$ cat src/rtl/lsu_defs_pkg.sv
// lsu_defs: shared encodings for the load/store unit.
//   - request size codes (SZ_*)
//   - FSM state type (lsu_state_e)
//   - req_illegal(): size/alignment legality of a request
package lsu_defs;

  localparam logic [1:0] SZ_BYTE    = 2'b00;
  localparam logic [1:0] SZ_HALF    = 2'b01;
  localparam logic [1:0] SZ_WORD    = 2'b10;
  localparam logic [1:0] SZ_ILLEGAL = 2'b11;

  typedef enum logic [1:0] {
    StIdle  = 2'b00,
    StRead  = 2'b01,
    StWrite = 2'b10,
    StResp  = 2'b11
  } lsu_state_e;

  // A request is rejected without touching memory when the size code is
  // reserved or the address is not naturally aligned for the size.
  function automatic logic req_illegal(input logic [1:0] size, input logic [1:0] offset);
    return (size == SZ_ILLEGAL) ||
           ((size == SZ_HALF) && offset[0]) ||
           ((size == SZ_WORD) && (offset != 2'b00));
  endfunction

endpackage

$ cat src/rtl/lsu_lane_align.sv
// lsu_lane_align: combinational byte-lane steering for the load/store unit.
// Lanes are little-endian (lane k = bits [8k+7:8k]).
//   i_size      : size code (SZ_BYTE / SZ_HALF / SZ_WORD)
//   i_signed    : sign-extend loaded byte/half when 1
//   i_offset    : byte address bits [1:0]
//   i_word      : aligned memory word
//   i_wdata     : low 16 bits of right-aligned store data
//   o_load_data : selected lane(s), extended to 32 bits
//   o_merged    : i_word with the store lane(s) replaced
module lsu_lane_align
  import lsu_defs::*;
(
  input  logic [1:0]  i_size,
  input  logic        i_signed,
  input  logic [1:0]  i_offset,
  input  logic [31:0] i_word,
  input  logic [15:0] i_wdata,
  output logic [31:0] o_load_data,
  output logic [31:0] o_merged
);

  logic [7:0]  w_byte;
  logic [15:0] w_half;

  always_comb begin
    w_byte      = i_word[{i_offset, 3'b000} +: 8];
    w_half      = i_word[{i_offset[1], 4'b0000} +: 16];
    o_load_data = i_word;
    o_merged    = i_word;
    case (i_size)
      SZ_BYTE: begin
        o_load_data = {{24{i_signed & w_byte[7]}}, w_byte};
        o_merged[{i_offset, 3'b000} +: 8] = i_wdata[7:0];
      end
      SZ_HALF: begin
        o_load_data = {{16{i_signed & w_half[15]}}, w_half};
        o_merged[{i_offset[1], 4'b0000} +: 16] = i_wdata;
      end
      default: ;
    endcase
  end

endmodule

$ cat src/rtl/load_store_unit.sv
// load_store_unit: initiator-side controller for a single-port data memory.
// Accepts one load/store at a time (req_* valid/ready), performs sub-word
// stores as read-modify-write, and returns results on resp_* valid/ready.
//   clk, rst_n      : clock, synchronous active-low reset
//   req_*           : request channel (write, size, signed, addr, wdata)
//   resp_*          : response channel (rdata, err)
//   address         : word-aligned memory address
//   write_data      : memory write data
//   memwrite/memread: memory strobes, never both high, gated by rst_n
//   read_data       : combinational memory read data
module load_store_unit
  import lsu_defs::*;
#(
  parameter int unsigned ADDR_W = 32,
  parameter int unsigned DATA_W = 32
) (
  input  logic              clk,
  input  logic              rst_n,
  input  logic              req_valid,
  output logic              req_ready,
  input  logic              req_write,
  input  logic [1:0]        req_size,
  input  logic              req_signed,
  input  logic [ADDR_W-1:0] req_addr,
  input  logic [DATA_W-1:0] req_wdata,
  output logic              resp_valid,
  input  logic              resp_ready,
  output logic [DATA_W-1:0] resp_rdata,
  output logic              resp_err,
  output logic [ADDR_W-1:0] address,
  output logic [DATA_W-1:0] write_data,
  output logic              memwrite,
  output logic              memread,
  input  logic [DATA_W-1:0] read_data
);

  lsu_state_e        r_state;
  lsu_state_e        w_state_next;
  logic              r_write;
  logic [1:0]        r_size;
  logic              r_signed;
  logic [ADDR_W-1:0] r_addr;
  // Holds req_wdata, then the merged word once a sub-word store has read.
  logic [DATA_W-1:0] r_wdata;
  logic [DATA_W-1:0] r_rdata;
  logic              r_err;

  logic              w_req_illegal;
  logic [DATA_W-1:0] w_load_data;
  logic [DATA_W-1:0] w_merged;

  assign w_req_illegal = req_illegal(req_size, req_addr[1:0]);

  lsu_lane_align u_lane_align (
    .i_size      (r_size),
    .i_signed    (r_signed),
    .i_offset    (r_addr[1:0]),
    .i_word      (read_data),
    .i_wdata     (r_wdata[15:0]),
    .o_load_data (w_load_data),
    .o_merged    (w_merged)
  );

  always_comb begin
    w_state_next = r_state;
    unique case (r_state)
      StIdle: begin
        if (req_valid) begin
          if (w_req_illegal) begin
            w_state_next = StResp;
          end else if (req_write && (req_size == SZ_WORD)) begin
            w_state_next = StWrite;
          end else begin
            w_state_next = StRead;
          end
        end
      end
      StRead:  w_state_next = r_write ? StWrite : StResp;
      StWrite: w_state_next = StResp;
      StResp:  w_state_next = resp_ready ? StIdle : StResp;
      default: w_state_next = StIdle;
    endcase
  end

  always_ff @(posedge clk) begin
    if (!rst_n) begin
      r_state  <= StIdle;
      r_write  <= 1'b0;
      r_size   <= SZ_BYTE;
      r_signed <= 1'b0;
      r_addr   <= '0;
      r_wdata  <= '0;
      r_rdata  <= '0;
      r_err    <= 1'b0;
    end else begin
      r_state <= w_state_next;
      case (r_state)
        StIdle: begin
          if (req_valid) begin
            r_write  <= req_write;
            r_size   <= req_size;
            r_signed <= req_signed;
            r_addr   <= req_addr;
            r_wdata  <= req_wdata;
            r_rdata  <= '0;
            r_err    <= w_req_illegal;
          end
        end
        StRead: begin
          if (r_write) begin
            r_wdata <= w_merged;
          end else begin
            r_rdata <= w_load_data;
          end
        end
        default: ;
      endcase
    end
  end

  always_comb begin
    req_ready  = (r_state == StIdle);
    resp_valid = (r_state == StResp);
    resp_err   = (r_state == StResp) && r_err;
    resp_rdata = r_rdata;
    address    = {r_addr[ADDR_W-1:2], 2'b00};
    write_data = r_wdata;
    // Strobes drop combinationally with reset so a reset edge never writes.
    memread    = rst_n && (r_state == StRead);
    memwrite   = rst_n && (r_state == StWrite);
  end

endmodule
$ cat config.mk
export PLATFORM = ihp-sg13g2
export DESIGN_NAME = load_store_unit
export DESIGN_NICKNAME = d
export VERILOG_FILES = /design/src/rtl/lsu_defs_pkg.sv /design/src/rtl/lsu_lane_align.sv /design/src/rtl/load_store_unit.sv
export SDC_FILE = /design/constraint.sdc
export NUM_CORES = 1
export LEC_CHECK = 0
export BUFFER_PORTS_ARGS = -buffer_cell sg13g2_buf_4
export CAP_MARGIN = 25
export CORE_ASPECT_RATIO = 2
export CORE_MARGIN = 20
export CORE_UTILIZATION = 54
export CTS_CLUSTER_SIZE = 8
export DETAILED_ROUTE_END_ITERATION = 7
export PLACE_DENSITY = 0.87
export SETUP_SLACK_MARGIN = 0.5
export SLEW_MARGIN = 20
export SYNTH_ARGS = -nofsm -noshare
export SYNTH_HDL_FRONTEND = slang
export SYNTH_HIERARCHICAL = 1
export SYNTH_SLANG_ARGS = --single-unit
$ cat constraint.sdc
create_clock -name clk -period 1.63 [get_ports clk]
set_clock_uncertainty 0.1 [all_clocks]
set_input_delay 0.326 -clock clk [delete_from_list [all_inputs] [get_ports clk]]
set_output_delay 0.326 -clock clk [all_outputs]
set_load 0.01 [all_outputs]
; ---- Word-level counts from Yosys, hierarchy flattened
; Cells that the tools add are included.
[totals]
register_bits = 103
latch_bits = 0
mem_bits_rw = 0
mem_bits_ro = 0
in_bits = 104
out_inout_bits = 101
elab_cells = 59
memories = 0
[op_classes]
add_sub_neg = 2
multipliers = 0
div_mod_pow = 0
order_cmp = 0
n_eq_ne = 10
n_shift = 6
muxes = 16
n_bitwise = 2
reduce_logical = 15
[ops]
columns = operator, count
row1 = $pmux 32 s2, 4
row2 = $mux 32, 4
row3 = $bwmux 32, 2
row4 = $shift 16x7->32 const A, 1
row5 = $shift 8x7->32 const A, 1
row6 = $shiftx 16x7->32, 1
row7 = $shiftx 32x6->16, 1
row8 = $shiftx 32x6->8, 1
row9 = $shiftx 8x7->32, 1
row10 = $neg 5->7, 2
row11 = $eq 2x2->1 const B, 4
row12 = $mux 2, 4
row13 = $pmux 2 s4, 1
row14 = $eq 2x1->1 const B, 3
row15 = $logic_and 1x1->1, 6
row16 = $ne 2x2->1 const B, 3
row17 = $reduce_and 3->1, 2
row18 = $logic_not 2->1, 2
row19 = $reduce_bool 2->1, 2
row20 = $and 1x1->1, 2
row21 = $logic_or 1x1->1, 2
row22 = $reduce_and 2->1, 1
row23 = $mux 1, 1

; ---- Longest topological paths before layout
; Gate-level depths: netlist of run 1.
[logic_depth]
word_depth = 7
mapped_depth = 9
depth_no_buf = 6

; ---- Cells and area by module
; Netlist of run 1, hierarchy kept.
[modules_own_cells]
columns = mod, n_inst, cells_each, area_per_inst_um2, seq_area_each_um2
row1 = load_store_unit, 1, 586, 9625.4, 5045.8
row2 = lsu_lane_align, 1, 226, 2257.2, 0.0

; ---- Least setup slack after synthesis of run 1
; OpenSTA, ideal clock, no wires.
[synth_path]
kind = input port to output port
from = in rst_n
to = out memread
arrival_time_ns = 0.736
required_time_ns = 1.204
setup_slack_ns = 0.468
path_stages = 5
n_path_buf = 3
cell_sequence = buf_2 -> nand3b_1 -> buf_2 -> buf_2 -> inv_1
[synth_between]
elab_chain_len = 1
[synth_rtl]
columns = element, line
row1 = "start, declared", load_store_unit.sv:18  ; input logic rst_n,
row2 = $logic_and 1x1->1, load_store_unit.sv:129  ; memread = rst_n && (r_state == StRead);
row3 = "end, declared", load_store_unit.sv:33  ; output logic memread,
; No other way between the ends.

; ---- Final worst setup path of run 1
[layout_path]
from = reg r_addr[1]
to = reg r_rdata[15], in the netlist resp_rdata[15]
[layout_between]
elab_chain_len = 5
word_cells_on_any_way = 6
cone_classes = shift: 2 / mux: 3 / bitwise: 1
[layout_rtl]
columns = element, line
row1 = "start, declared", load_store_unit.sv:42  ; logic [ADDR_W-1:0] r_addr;
row2 = "start signal, assigned", load_store_unit.sv:103  ; r_addr <= req_addr;
row3 = $shiftx 32x6->8, lsu_lane_align.sv:26  ; w_byte = i_word[{i_offset, 3'b000} +: 8];
row4 = $and 1x1->1, lsu_lane_align.sv:32  ; o_load_data = {{24{i_signed & w_byte[7]}}, w_byte};
row5 = $pmux 32 s2 *, lsu_lane_align.sv:30  ; case (i_size)
row6 = named net w_load_data[15], load_store_unit.sv:49  ; logic [DATA_W-1:0] w_load_data;
row7 = $mux 32 *, load_store_unit.sv:110  ; if (r_write) begin
row8 = $pmux 32 s2 *, load_store_unit.sv:97  ; case (r_state)
row9 = "end signal, assigned", load_store_unit.sv:113  ; r_rdata <= w_load_data;
row10 = "end, declared", load_store_unit.sv:45  ; logic [DATA_W-1:0] r_rdata;
; The timed path passes the listed nets; every way through them passes the cells marked *. The select of a mux whose other input is x is not followed.
; A chain may end at the register's enable or synchronous reset.

==> results.sh, run 1 <==
export IMPL_p_leak_nw=428
export IMPL_viasPerCell=6.39
export IMPL_htree_num_levels=4
export IMPL_path_class="reg2reg"
export IMPL_finalMaxSlewViolations=0
export IMPL_clk_latency_ns=0.30
export IMPL_grtUsagemetal2_pct=35.8
export IMPL_place_area_um2=15100
export IMPL_gp_congestion=0.599
export IMPL_wl_per_cell_um=31.7
export IMPL_drv_fanout=1
export IMPL_finalWorstPathRequiredPeriod_ns=1.43
export IMPL_cts_tree="built"
export IMPL_synthCells=812
export IMPL_mappedNetlistArea_um2=11900
export IMPL_synth_seq_cells=103
export IMPL_violations="max-fanout violations"
export IMPL_grtUsagemetal3_pct=17.2
export IMPL_hp_class="in2reg"
export IMPL_tns_ns=0
export IMPL_grt_pass1_vias=7007
export IMPL_start_util_pct=55.6
export IMPL_taps=0
export IMPL_synth_top_area_share_pct=42.5
export IMPL_grt_pass1_wl_um=52200
export IMPL_vias=7787
export IMPL_drt_initial_drc_count=820
export IMPL_finalCritPeriodShare_pct=87.8
export IMPL_port_buffers=202
export IMPL_synth_ff_type="dfrbpq_1"
export IMPL_fmax_mhz=699
export IMPL_max_slew_margin_rel_pct=89.8
export IMPL_regArea_um2=5070
export IMPL_hold_viol=0
export IMPL_num_rows=54
export IMPL_final_antenna_net_count=0
export IMPL_core_area_um2=21400
export IMPL_ff2ff_setup_slack_ns=0.20
export IMPL_die_width_um=145
export IMPL_root_buffer="buf_8"
export IMPL_track_usage_pct=13.2
export IMPL_critPathCaptureType="register"
export IMPL_place_hpwl_um=27100
export IMPL_setup_violations=0
export IMPL_final_area_um2=17600
export IMPL_worstPathArrival_ns=1.49
export IMPL_ioPinCount=205
export IMPL_n_fill_cell=723
export IMPL_avgSynthCellArea_um2=14.6
export IMPL_die_height_um=250
export IMPL_synth_cell_types=34
export IMPL_multi_input_area_um2=5260
export IMPL_ctsHoldBuffers=0
export IMPL_dr_pass1_iters=5
export IMPL_final_nets=1315
export IMPL_grt_busiest_layer="Metal2"
export IMPL_clk_pin_slew_worst_paths_ns=0.03
export IMPL_cap_viol_max_count=0
export IMPL_worstPathRequired_ns=1.68
export IMPL_cts_inserted_buffers=17
export IMPL_status="finished with violations"
export IMPL_clock_sinks=103
export IMPL_worstPathMaxFanout=5
export IMPL_drcViolationCount=0
export IMPL_layout_drive_gt1_share_pct=30.0
export IMPL_syn_to_final_growth_pct=48.4
export IMPL_ys_warn_count=4
export IMPL_antenna_found_initial=0
export IMPL_fin_util_pct=82.5
export IMPL_antennaDiodeCount=0
export IMPL_tightest_slew_ns=0.256
export IMPL_clk_path_buf_depth=2
export IMPL_rsz0062_at_grt="true"
export IMPL_whs_ns=0.0987
export IMPL_yosysTopAreaCell="dfrbpq_1"
export IMPL_ys_seq_area_share_pct=42.5
export IMPL_wirelength_um=38600
export IMPL_grt_max_degree=17
export IMPL_p_per_area_nw_per_um2=436
export IMPL_global_route_usage_metal4_pct=2.65
export IMPL_ir_drop_mv=6.29
export IMPL_grt_overflow_total=0
export IMPL_ys_top_cells_by_area="dfrbpq_1, o21ai_1, a22oi_1"
export IMPL_critPathLaunchType="register"
export IMPL_die_area_um2=36200
cell usage in the layout, fill, tap and decap left out, types with 2 or more instances in the layout:
cell / instances
buf_4: 210
o21ai_1: 146
tiehi: 103
buf_1: 99
dfrbpq_1: 91
inv_1: 90
a22oi_1: 45
a21oi_1: 41
nand2_1: 41
nand3_1: 39
nand2b_1: 35
nand3b_1: 34
a221oi_1: 32
buf_8: 30
buf_2: 30
buf_16: 27
nand2_2: 26
a21o_1: 14
and2_1: 13
dfrbpq_2: 12
mux2_1: 11
nor2_2: 7
nor2_1: 7
nor2b_2: 6
inv_2: 5
nor2b_1: 4
or2_2: 2
inv_4: 2
nor3_1: 2
tielo: 2
nand2b_2: 2
and3_1: 2
state kept, by name, indices dropped and copies added, names as in the netlist:
signal,cells
r_addr,32
r_err,1
r_write,1
write_data,32
r_state,2
r_size,2
r_signed,1
resp_rdata,32
cells by family after synthesis:
logic type | share of synthesized area (%)
buffers and inverters | 14.3
DFF | 42.5
other | 0.122
AOI/OAI and AO/OA | 24.0
and+or+nand+nor | 17.4
muxes | 1.68
worst max-delay path: stages (launching register included):
cell and delay (ns):
dfrbpq_2 0.22, buf_8 0.10, mux2_1 0.18, a22oi_1 0.12
nand2b_2 0.18, buf_1 0.12, nand2_2 0.04, nand3b_1 0.12
o21ai_1 0.09
power breakdown:
| part | internal (mW) | switching, mW |
|---|---|---|
| clock network | 1.49 | 0.783 |
| logic | 0.855 | 0.788 |
| registers | 3.66 | 0.109 |
repair_timing:
| item | 4_1_cts | 5_1_grt |
|---|---|---|
| setup buffers | 45 | 28 |
| resized for setup | 115 | 71 |
| setup endpoints to repair | 111 | 107 |
| pin swaps | 40 | 62 |
synth_stat cells, types with 6 or more instances:
cell	number
o21ai_1	146
buf_4	7
a221oi_1	32
nand3_1	39
buf_8	16
dfrbpq_1	103
mux2_1	11
nand3b_1	34
and2_1	14
inv_1	86
nor2_2	6
a21o_1	15
buf_2	18
nor2b_1	9
a21oi_1	41
nand2b_1	36
nand2_1	65
buf_1	58
nor2_1	8
a22oi_1	45
layer usage:
metal,wire [um],vias up
Metal1,-,3554
Metal2,17700,3442
Metal3,14100,758
Metal4,6670,33
Metal5,170,-
layout make-up:
| type | instances | share of cell area [%] |
|---|---|---|
| multi-input combinational | 516 | 29.9 |
| timing repair buffer | 379 | 29.6 |
| sequential | 103 | 28.7 |
| tie | 105 | 4.32 |
| clock buffer | 17 | 4.25 |
| inverter | 89 | 2.93 |
| clock inverter | 9 | 0.278 |
through the flow:
step                worst slack [ns]  cells  total power [mW]
finish                         0.199   1218              7.68
global route                   0.161   1218              7.90
CTS                            0.288   1190              7.43
detailed placement             0.217   1119              4.96
global placement               0.245   1119              4.94
floorplan                      0.499    915              4.51
worst paths after layout:
check | from | to | depth (start not counted)
setup / recovery | r_addr[1]$_SDFFE_PN0P_ | resp_rdata[15]$_SDFFE_PN0P_ | 8
hold / removal | req_addr[26] | r_addr[26]$_SDFFE_PN0P_ | 3
setup reg to reg | r_addr[1]$_SDFFE_PN0P_ | resp_rdata[15]$_SDFFE_PN0P_ | 8
hold reg to reg | resp_rdata[26]$_SDFFE_PN0P_ | resp_rdata[26]$_SDFFE_PN0P_ | 2
Power figures use the tool's default switching activity.
==> run 2, diff against run 1 <==
--- a/config.mk
+++ b/config.mk
@@ -5,14 +5,15 @@
 export SDC_FILE = /design/constraint.sdc
 export NUM_CORES = 1
 export LEC_CHECK = 0
-export BUFFER_PORTS_ARGS = -buffer_cell sg13g2_buf_4
 export CAP_MARGIN = 25
 export CORE_ASPECT_RATIO = 2
 export CORE_MARGIN = 20
-export CORE_UTILIZATION = 54
+export CORE_UTILIZATION = 55
 export CTS_CLUSTER_SIZE = 8
 export DETAILED_ROUTE_END_ITERATION = 7
-export PLACE_DENSITY = 0.87
+export DONT_BUFFER_PORTS = 1
+export HOLD_SLACK_MARGIN = 0.1
+export PLACE_DENSITY = 0.78
 export SETUP_SLACK_MARGIN = 0.5
 export SLEW_MARGIN = 20
 export SYNTH_ARGS = -nofsm -noshare
==> results.sh, run 2 (synthesis gave the netlist of run 1 again) <==
export IMPL_status="finished with violations"
export IMPL_violations="max-fanout violations"
export IMPL_p_per_area_nw_per_um2=470
export IMPL_hold_viol=0
export IMPL_critPathLaunchType="register"
export IMPL_drcViolationCount=0
export IMPL_syn_to_final_growth_pct=30.2
export IMPL_clk_latency_ns=0.30
export IMPL_wl_metal2_um=16200
export IMPL_place_hpwl_um=24900
export IMPL_die_area_um2=35700
export IMPL_slowest_stage="dfrbpq_2"
export IMPL_viasPerCell=6.62
export IMPL_post_place_ws_ns=0.244
export IMPL_p_leak_nw=487
export IMPL_port_buffers=0
export IMPL_num_rows=54
export IMPL_p_sw_mw=1.53
export IMPL_final_antenna_net_count=0
export IMPL_tightest_slew_ns=0.496
export IMPL_worstPathRequired_ns=1.70
export IMPL_fmax_mhz=762
export IMPL_place_inst=905
export IMPL_cp_cell_sequence="nor2b_2, buf_1, o21ai_1, buf_2, nand2_1, nand2_2, nand3b_1, o21ai_1"
export IMPL_layout_common_cells="o21ai_1, tiehi, dfrbpq_1"
export IMPL_final_nets=1157
export IMPL_setup_violations=0
export IMPL_htree_num_levels=4
export IMPL_track_usage_pct=12.7
export IMPL_critPathMostFrequentCell="o21ai_1"
export IMPL_gp_congestion=0.590
export IMPL_ioPinCount=205
export IMPL_grt_overflow_total=0
export IMPL_rsz0062_at_grt="true"
export IMPL_die_height_um=248
export IMPL_tns_ns=0
export IMPL_max_slew_margin_rel_pct=80.2
export IMPL_seq_power_share_pct=52.5
export IMPL_worstPathMaxFanout=7
export IMPL_clkPwrFrac_pct=31.1
export IMPL_worstPathArrival_ns=1.38
export IMPL_swShare_pct=21.1
export IMPL_clk_path_buf_depth=2
export IMPL_hp_class="in2reg"
export IMPL_wl_per_cell_um=32.9
export IMPL_layout_drive_gt1_share_pct=13.3
export IMPL_dr_pass1_iters=5
export IMPL_vias=7015
export IMPL_cts_inserted_buffers=17
export IMPL_antenna_found_initial=0
export IMPL_path_class="reg2reg"
export IMPL_cpPeakStageDelay_ns=0.21
export IMPL_cp_buffers_inverters=2
export IMPL_drv_fanout=2
export IMPL_die_width_um=144
export IMPL_wirelength_um=34900
export IMPL_finalCritPeriodShare_pct=80.5
export IMPL_start_util_pct=56.2
export IMPL_taps=0
export IMPL_grt_max_degree=73
export IMPL_finalWorstPathRequiredPeriod_ns=1.31
export IMPL_clk_pin_slew_worst_paths_ns=0.03
export IMPL_antennaDiodeCount=0
export IMPL_metal3RoutedLength_um=13700
export IMPL_critPathCaptureType="register"
export IMPL_crit_family="simple AND/OR/NAND/NOR gates"
export IMPL_setup_slack_ns=0.318
export IMPL_layout_commonest_cell="o21ai_1"
export IMPL_cell_internal_pwr_mw=5.73
export IMPL_grt_pass1_wl_um=48900
export IMPL_final_cells=1060
export IMPL_wl_metal4_um=4940
export IMPL_clock_sinks=103
export IMPL_grt_pass1_vias=6358
export IMPL_core_area_um2=21200
export IMPL_power_frac_comb_pct=16.4
export IMPL_cts_tree="built"
export IMPL_root_buffer="buf_8"
export IMPL_drt_initial_drc_count=645
export IMPL_finalMaxSlewViolations=0
export IMPL_cap_viol_max_count=0
export IMPL_ir_drop_mv=7.28
## run 2: metrics by stage
stage / hold WS [ns] / instance area [um^2] / utilization [%] / power [mW]
2_1_floorplan: 0.183 / 12700 / - / 4.51
3_3_place_gp: 0.211 / 12200 / 57.5 / 4.60
3_5_place_dp: 0.222 / 12200 / 57.5 / 4.61
4_1_cts: 0.0358 / 14900 / 70.4 / 7.11
5_1_grt: 0.0357 / 15500 / 73.1 / 7.48
6_report: 0.0272 / 15500 / 73.1 / 7.26
## run 2: layout make-up
cell class | instances | area, um^2
fill | 926 | 5690
multi-input combinational | 516 | 5210
sequential | 103 | 5060
timing repair buffer | 221 | 3120
tie | 105 | 762
clock buffer | 17 | 749
inverter | 89 | 521
clock inverter | 9 | 49.0
## run 2: final timing paths
check	from	end	slack, ns	cells past startpoint
max	r_addr[0]$_SDFFE_PN0P_	resp_rdata[6]$_SDFFE_PN0P_	0.32	8
max reg2reg	r_addr[0]$_SDFFE_PN0P_	resp_rdata[6]$_SDFFE_PN0P_	0.32	8
min	rst_n	write_data[19]$_SDFFE_PN0P_	0.03	2
min reg2reg	r_signed$_SDFFE_PN0P_	r_signed$_SDFFE_PN0P_	0.22	2
## run 2: repair_timing
item                                    CTS  global route
pin swaps                                39            27
setup buffers                            42            18
endpoints found under the setup margin  103            95
gates resized for setup                  97            60
hold buffers                             67             2
endpoints found under the hold margin   101            52
## run 2: power by group through the flow
stage                     clock network (mW)  registers (mW)  logic, mW
after detailed placement                   0            3.84      0.771
after floorplan                            0            3.76      0.749
after CTS                               2.28            3.81       1.01
after global placement                     0            3.84      0.761
after global routing                    2.37            3.83       1.28
final                                   2.26            3.81       1.19
## run 2: metal layers
| metal | global-route usage, % | share of wire, % | up-vias |
|---|---|---|---|
| Metal4 | 2.42 | 14 | 18 |
| Metal5 | 0 | 0.097 | - |
| Metal2 | 33.0 | 46 | 3162 |
| Metal3 | 17.2 | 39 | 590 |
| Metal1 | - | - | 3245 |
